--- src/rtl/mult_arbiter.sv ---
// mult_arbiter: round-robin front end that shares one shift-add multiplier
// between two requesters. It latches the winner's operands, pulses the
// multiplier start, waits for done (bounded by a watchdog), and returns the
// product to the requester that owns the transaction. Every output is a
// register, so nothing downstream sees a combinational path from the inputs.
//
// TIMEOUT must be within 2..255 because the watchdog counter is 8 bits wide.

module mult_arbiter #(
  parameter int unsigned TIMEOUT = 64
) (
  input  logic        Clk,
  input  logic        Rst,

  input  logic        Req0,
  input  logic [15:0] A0,
  input  logic [15:0] B0,
  output logic        Gnt0,
  output logic        Rdy0,
  output logic [31:0] P0,

  input  logic        Req1,
  input  logic [15:0] A1,
  input  logic [15:0] B1,
  output logic        Gnt1,
  output logic        Rdy1,
  output logic [31:0] P1,

  output logic        Mul_St,
  output logic [15:0] Mul_Multiplicando,
  output logic [15:0] Mul_Multiplicador,
  input  logic        Mul_Idle,
  input  logic        Mul_Done,
  input  logic [31:0] Mul_Produto,

  output logic        Err
);

  // Last counter value that is still a legal WAIT cycle. Reaching it without
  // a done means the multiplier is considered hung.
  localparam logic [7:0] TimeoutLast = 8'(TIMEOUT - 1);

  typedef enum logic [1:0] {
    StIdle  = 2'd0,
    StStart = 2'd1,
    StWait  = 2'd2,
    StDone  = 2'd3
  } state_t;

  state_t      state_q, state_d;

  // rr_q remembers the last winner; on a tie the other port is chosen.
  logic        rr_q, rr_d;
  logic        owner_q, owner_d;
  logic [7:0]  cnt_q, cnt_d;

  logic [15:0] opA_q, opA_d;
  logic [15:0] opB_q, opB_d;
  logic        mulSt_q, mulSt_d;

  logic        gnt0_q, gnt0_d;
  logic        gnt1_q, gnt1_d;
  logic        rdy0_q, rdy0_d;
  logic        rdy1_q, rdy1_d;
  logic [31:0] p0_q, p0_d;
  logic [31:0] p1_q, p1_d;
  logic        err_q, err_d;

  logic        anyReq;
  logic        winner;
  logic        launch;

  // Pick the port that would be granted if the FSM started a transaction now.
  always_comb begin
    anyReq = Req0 | Req1;
    winner = 1'b0;
    if (Req0 && Req1) begin
      winner = ~rr_q;
    end else if (Req1) begin
      winner = 1'b1;
    end
    launch = anyReq & Mul_Idle;
  end

  // Next-state and next-output logic; pulses default low, data registers hold.
  always_comb begin
    state_d = state_q;
    rr_d    = rr_q;
    owner_d = owner_q;
    cnt_d   = cnt_q;
    opA_d   = opA_q;
    opB_d   = opB_q;
    p0_d    = p0_q;
    p1_d    = p1_q;
    err_d   = err_q;
    mulSt_d = 1'b0;
    gnt0_d  = 1'b0;
    gnt1_d  = 1'b0;
    rdy0_d  = 1'b0;
    rdy1_d  = 1'b0;

    unique case (state_q)
      StIdle: begin
        // Only leave IDLE when the multiplier can actually accept work, so a
        // start pulse is never issued into a busy unit.
        if (launch) begin
          opA_d   = winner ? A1 : A0;
          opB_d   = winner ? B1 : B0;
          owner_d = winner;
          rr_d    = winner;
          mulSt_d = 1'b1;
          gnt0_d  = ~winner;
          gnt1_d  = winner;
          state_d = StStart;
        end
      end

      StStart: begin
        // Start and grant are visible for exactly this one cycle.
        cnt_d   = 8'd0;
        state_d = StWait;
      end

      StWait: begin
        cnt_d = cnt_q + 8'd1;
        // A done in the same cycle as the timeout still delivers the result.
        if (Mul_Done) begin
          if (owner_q) begin
            p1_d   = Mul_Produto;
            rdy1_d = 1'b1;
          end else begin
            p0_d   = Mul_Produto;
            rdy0_d = 1'b1;
          end
          state_d = StDone;
        end else if (cnt_q == TimeoutLast) begin
          if (owner_q) begin
            p1_d   = 32'd0;
            rdy1_d = 1'b1;
          end else begin
            p0_d   = 32'd0;
            rdy0_d = 1'b1;
          end
          err_d   = 1'b1;
          state_d = StDone;
        end
      end

      StDone: begin
        // Ready pulse is on the outputs during this cycle; go back to arbitrate.
        state_d = StIdle;
      end

      default: begin
        state_d = StIdle;
      end
    endcase
  end

  // State and output registers; reset clears everything and points the
  // round-robin at port 1 so that port 0 wins the first tie.
  always_ff @(posedge Clk or negedge Rst) begin
    if (!Rst) begin
      state_q <= StIdle;
      rr_q    <= 1'b1;
      owner_q <= 1'b0;
      cnt_q   <= 8'd0;
      opA_q   <= 16'd0;
      opB_q   <= 16'd0;
      mulSt_q <= 1'b0;
      gnt0_q  <= 1'b0;
      gnt1_q  <= 1'b0;
      rdy0_q  <= 1'b0;
      rdy1_q  <= 1'b0;
      p0_q    <= 32'd0;
      p1_q    <= 32'd0;
      err_q   <= 1'b0;
    end else begin
      state_q <= state_d;
      rr_q    <= rr_d;
      owner_q <= owner_d;
      cnt_q   <= cnt_d;
      opA_q   <= opA_d;
      opB_q   <= opB_d;
      mulSt_q <= mulSt_d;
      gnt0_q  <= gnt0_d;
      gnt1_q  <= gnt1_d;
      rdy0_q  <= rdy0_d;
      rdy1_q  <= rdy1_d;
      p0_q    <= p0_d;
      p1_q    <= p1_d;
      err_q   <= err_d;
    end
  end

  assign Gnt0              = gnt0_q;
  assign Gnt1              = gnt1_q;
  assign Rdy0              = rdy0_q;
  assign Rdy1              = rdy1_q;
  assign P0                = p0_q;
  assign P1                = p1_q;
  assign Mul_St            = mulSt_q;
  assign Mul_Multiplicando = opA_q;
  assign Mul_Multiplicador = opB_q;
  assign Err               = err_q;

endmodule

--- config.mk ---
export PLATFORM = asap7
export DESIGN_NAME = mult_arbiter
export DESIGN_NICKNAME = d
export VERILOG_FILES = /design/src/rtl/mult_arbiter.sv
export SDC_FILE = /design/constraint.sdc
export NUM_CORES = 1
export LEC_CHECK = 0
export BUFFER_PORTS_ARGS = -buffer_cell BUFx4_ASAP7_75t_R
export CAP_MARGIN = 20
export CORE_MARGIN = 1.2
export CORE_UTILIZATION = 50
export CORNER = BC
export CTS_BUF_LIST = BUFx4_ASAP7_75t_R BUFx8_ASAP7_75t_R BUFx16f_ASAP7_75t_R
export DETAILED_ROUTE_END_ITERATION = 10
export GPL_ROUTABILITY_DRIVEN = 0
export HOLD_SLACK_MARGIN = 10.0
export MAX_ROUTING_LAYER = M5
export PLACE_DENSITY = 0.78
export SKIP_LAST_GASP = 1
export SYNTH_ARGS = -nofsm -noshare
export SYNTH_HDL_FRONTEND = slang
export SYNTH_SLANG_ARGS = --single-unit
--- constraint.sdc ---
# times in ps, capacitances in fF
create_clock -name Clk -period 270 [get_ports Clk]
set_input_delay 13.5 -clock Clk [delete_from_list [all_inputs] [get_ports Clk]]
set_output_delay 13.5 -clock Clk [all_outputs]
set_load 0.5 [all_outputs]
==> run_results.csv <==
group,metric,value,unit
status,outcome,"finished with violations",
status,violations,"hold timing",
critical_path,cp.required,340,ps
synthesis,synth_cells,478,
place,port_buffers,203,
power,pwr_density_cell,32200,nW/um^2
floorplan,die_y,14.8,um
floorplan,die_area,220,sq um
cts,clockBufferDepth,2,
job,maxCapViolations,0,
synthesis,synth_area_leader_cell,"DFFASRHQNx1",
timing,fin_setup_tns,0,ps
critical_path,cp_max_fo,67,
cts,post-cts-setup-buffers,0,
timing,rsz0062_at_grt,"false",
final_layout,drive_above_1_share,62.2,%
floorplan,coreArea,150,sq um
synthesis,yosys.area_share.simple,11.0,%
cts,htree_levels,4,
timing,setup_viol,0,
place,dp_slack,41.0,ps
critical_path,critPathArrivalTime,336,ps
floorplan,core.rowCount,45,
global_route,grt_first_pass_wirelength,3600,um
cts,cts-root-buf,"BUFx4",
timing,period_share,98.7,%
synthesis,synth_comb_area_leader,"compound AO/OA/AOI/OAI gates",
power,p_leak,77.5,nW
final_layout,area_growth,80.2,%
synthesis,ys_async_sr_fraction,100,%
timing,hold_violations,13,
global_route,grt_max_degree,68,
global_route,grt_pass1_vias,7042,
synthesis,ys_warn_count,1,
synthesis,synth_fa_ha_area_share,0,%
detailed_routing,drtPass1Iterations,4,
final_layout,final_common_cell,"BUFx2",
synthesis,yosys_register_bits,114,
detailed_routing,vias,8792,
global_route,grt-ovfl-total,0,
synthesis,synthTopCellsByArea,"DFFASRHQNx1 (56%), AO221x1 (12%), AND2x2 (7.5%)",
cts,cts_tree,"built",
detailed_routing,wirelength_m2,766,um
timing,tightest_slew,194,ps
critical_path,critPathLaunchType,"register",
synthesis,yosysUniqueCellTypes,24,
critical_path,endpoint_kind,"register",
detailed_routing,routed_wl,3170,um
detailed_routing,drtIter0Drc,375,
critical_path,r2r-start,"cnt_q[0]",
detailed_routing,detailroute.wirelength.m4,442,um
final_layout,fin_nets,1291,
detailed_routing,vias_per_cell,6.80,
timing,final-max-slew-violation-count,0,
floorplan,initial_core_util,51.4,%
detailed_routing,wl_per_cell,2.45,um
synthesis,synth_seq_area_share,56.0,%
power,peakVddDrop,0.00923,V
final_layout,final_cell_mix,"BUFx2 (398), BUFx4 (204), INVx1 (117)",
critical_path,reg2reg_depth,5,
critical_path,worstSetupPathType,"reg2reg",
synthesis,yosys.area.top_type_share,56.0,%
worst_hold_path,hp-class,"in2reg",
detailed_routing,postRouteAntennaNets,0,
global_route,track_usage,16.6,%
synthesis,syn_area,77.2,sq um
cts,clkTransAtPathRegs,12,ps
floorplan,ios,204,
detailed_routing,drc_errors,0,
timing,clock_skew,7.40,ps
worst_hold_path,whs_path_depth,3,
cts,clk_latency,80,ps
cts,cts.sinks,114,
synthesis,synthFlopType,"DFFASRHQNx1",
detailed_routing,dr_wl_m3,1740,um
worst_hold_path,min_from,"B1[3]",
cts,cts-buffers-inserted,17,
timing,whs,-28.4,ps
timing,fmax,3750,MHz
timing,layout_setup_ws,3.43,ps
timing,max_slew_margin,39.4,%
place,dp_hpwl,1450,um
final_layout,insertedDiodeCount,0,
synthesis,syn_avg_cell_area,0.161,sq um
floorplan,die_w,14.8,um
synthesis,synth-xor-area-share,0.416,%
synthesis,synth-compound-area-share,22.4,%
critical_path,worstSetupStartpoint,"cnt_q[0]",
timing,layout_min_cycle_time,267,ps
[registers in the layout, indices dropped and copies added, names as in the netlist, 2 cells and up]
signal,count
state_q,2
cnt_q,8
P1,32
Mul_Multiplicador,16
P0,32
Mul_Multiplicando,16
[layout make-up]
class                   count  area (sq um)
inverters                 117          5.12
multi-input cells         214          26.1
flip-flops and latches    114          43.2
fillers                   399          11.2
tie cells                 114          4.99
repair buffers            611          50.7
clock inverters            15          1.12
well taps                  90          2.62
clock buffers              17          5.23
[final timing paths]
check | endpoint | slack (ps)
worst min register to register | cnt_q[4] | 47
worst min-delay path | Mul_Multiplicador[3] | -28
worst max register to register | P1[25] | 3
min in group asynchronous | P1[28] | 10
worst max-delay path | P1[25] | 3
max in group asynchronous | P1[13] | 144
[power breakdown]
group / switching [mW] / total (mW) / internal, mW
Combinational: 0.890 / 2.32 / 1.44
Sequential: 0.137 / 1.20 / 1.06
Clock: 0.353 / 0.957 / 0.604
[layer usage]
metal / global-route usage (%) / part of all wire (%) / vias to the layer above
M1: - / - / 2988
M2: 24.5 / 24 / 4496
M3: 27.0 / 55 / 1095
M4: 5.81 / 14 / 213
M5: 5.16 / 6.9 / 0
M6: - / 0 / 0
M7: - / 0 / -
[stage by stage]
step,std cells,util [%],cell area (sq um),total power [mW]
5_1_grt,1292,92.6,139,4.58
3_3_place_gp,862,69.0,104,2.87
2_1_floorplan,591,-,82.1,2.26
4_1_cts,1074,82.0,123,4.06
6_report,1292,92.6,139,4.48
3_5_place_dp,862,69.0,104,2.91
[cell families after synthesis]
family / after synthesis
buf+inv: 149
other cells: 1
simple gates: 94
compound gates: 118
xor+xnor: 2
flops: 114
[synthesized netlist by cell type (2+ instances only)]
| master | instances |
|---|---|
| OR3x1 | 6 |
| DFFASRHQNx1 | 114 |
| BUFx2 | 27 |
| AO21x1 | 6 |
| OR5x1 | 3 |
| OAI21x1 | 8 |
| AND3x1 | 6 |
| AND2x2 | 66 |
| AO222x2 | 32 |
| AO221x1 | 64 |
| OR4x1 | 6 |
| NOR2x1 | 3 |
| INVx1 | 117 |
| NAND2x1 | 2 |
| BUFx6f | 5 |
| AO32x1 | 4 |
| OA21x2 | 2 |
[worst max-delay path, stage by stage (launching register included)]
cell	delay, ps
DFFASRHQNx1	62
OR5x1	51
OR4x1	36
AND2x4	37
AO221x1	34
BUFx2	15
[what timing repair did]
action	CTS	global route
gates resized for setup	0	0
hold buffers	180	218
hold endpoints to repair	219	70
Note: power is estimated with default switching activity, not from simulation.
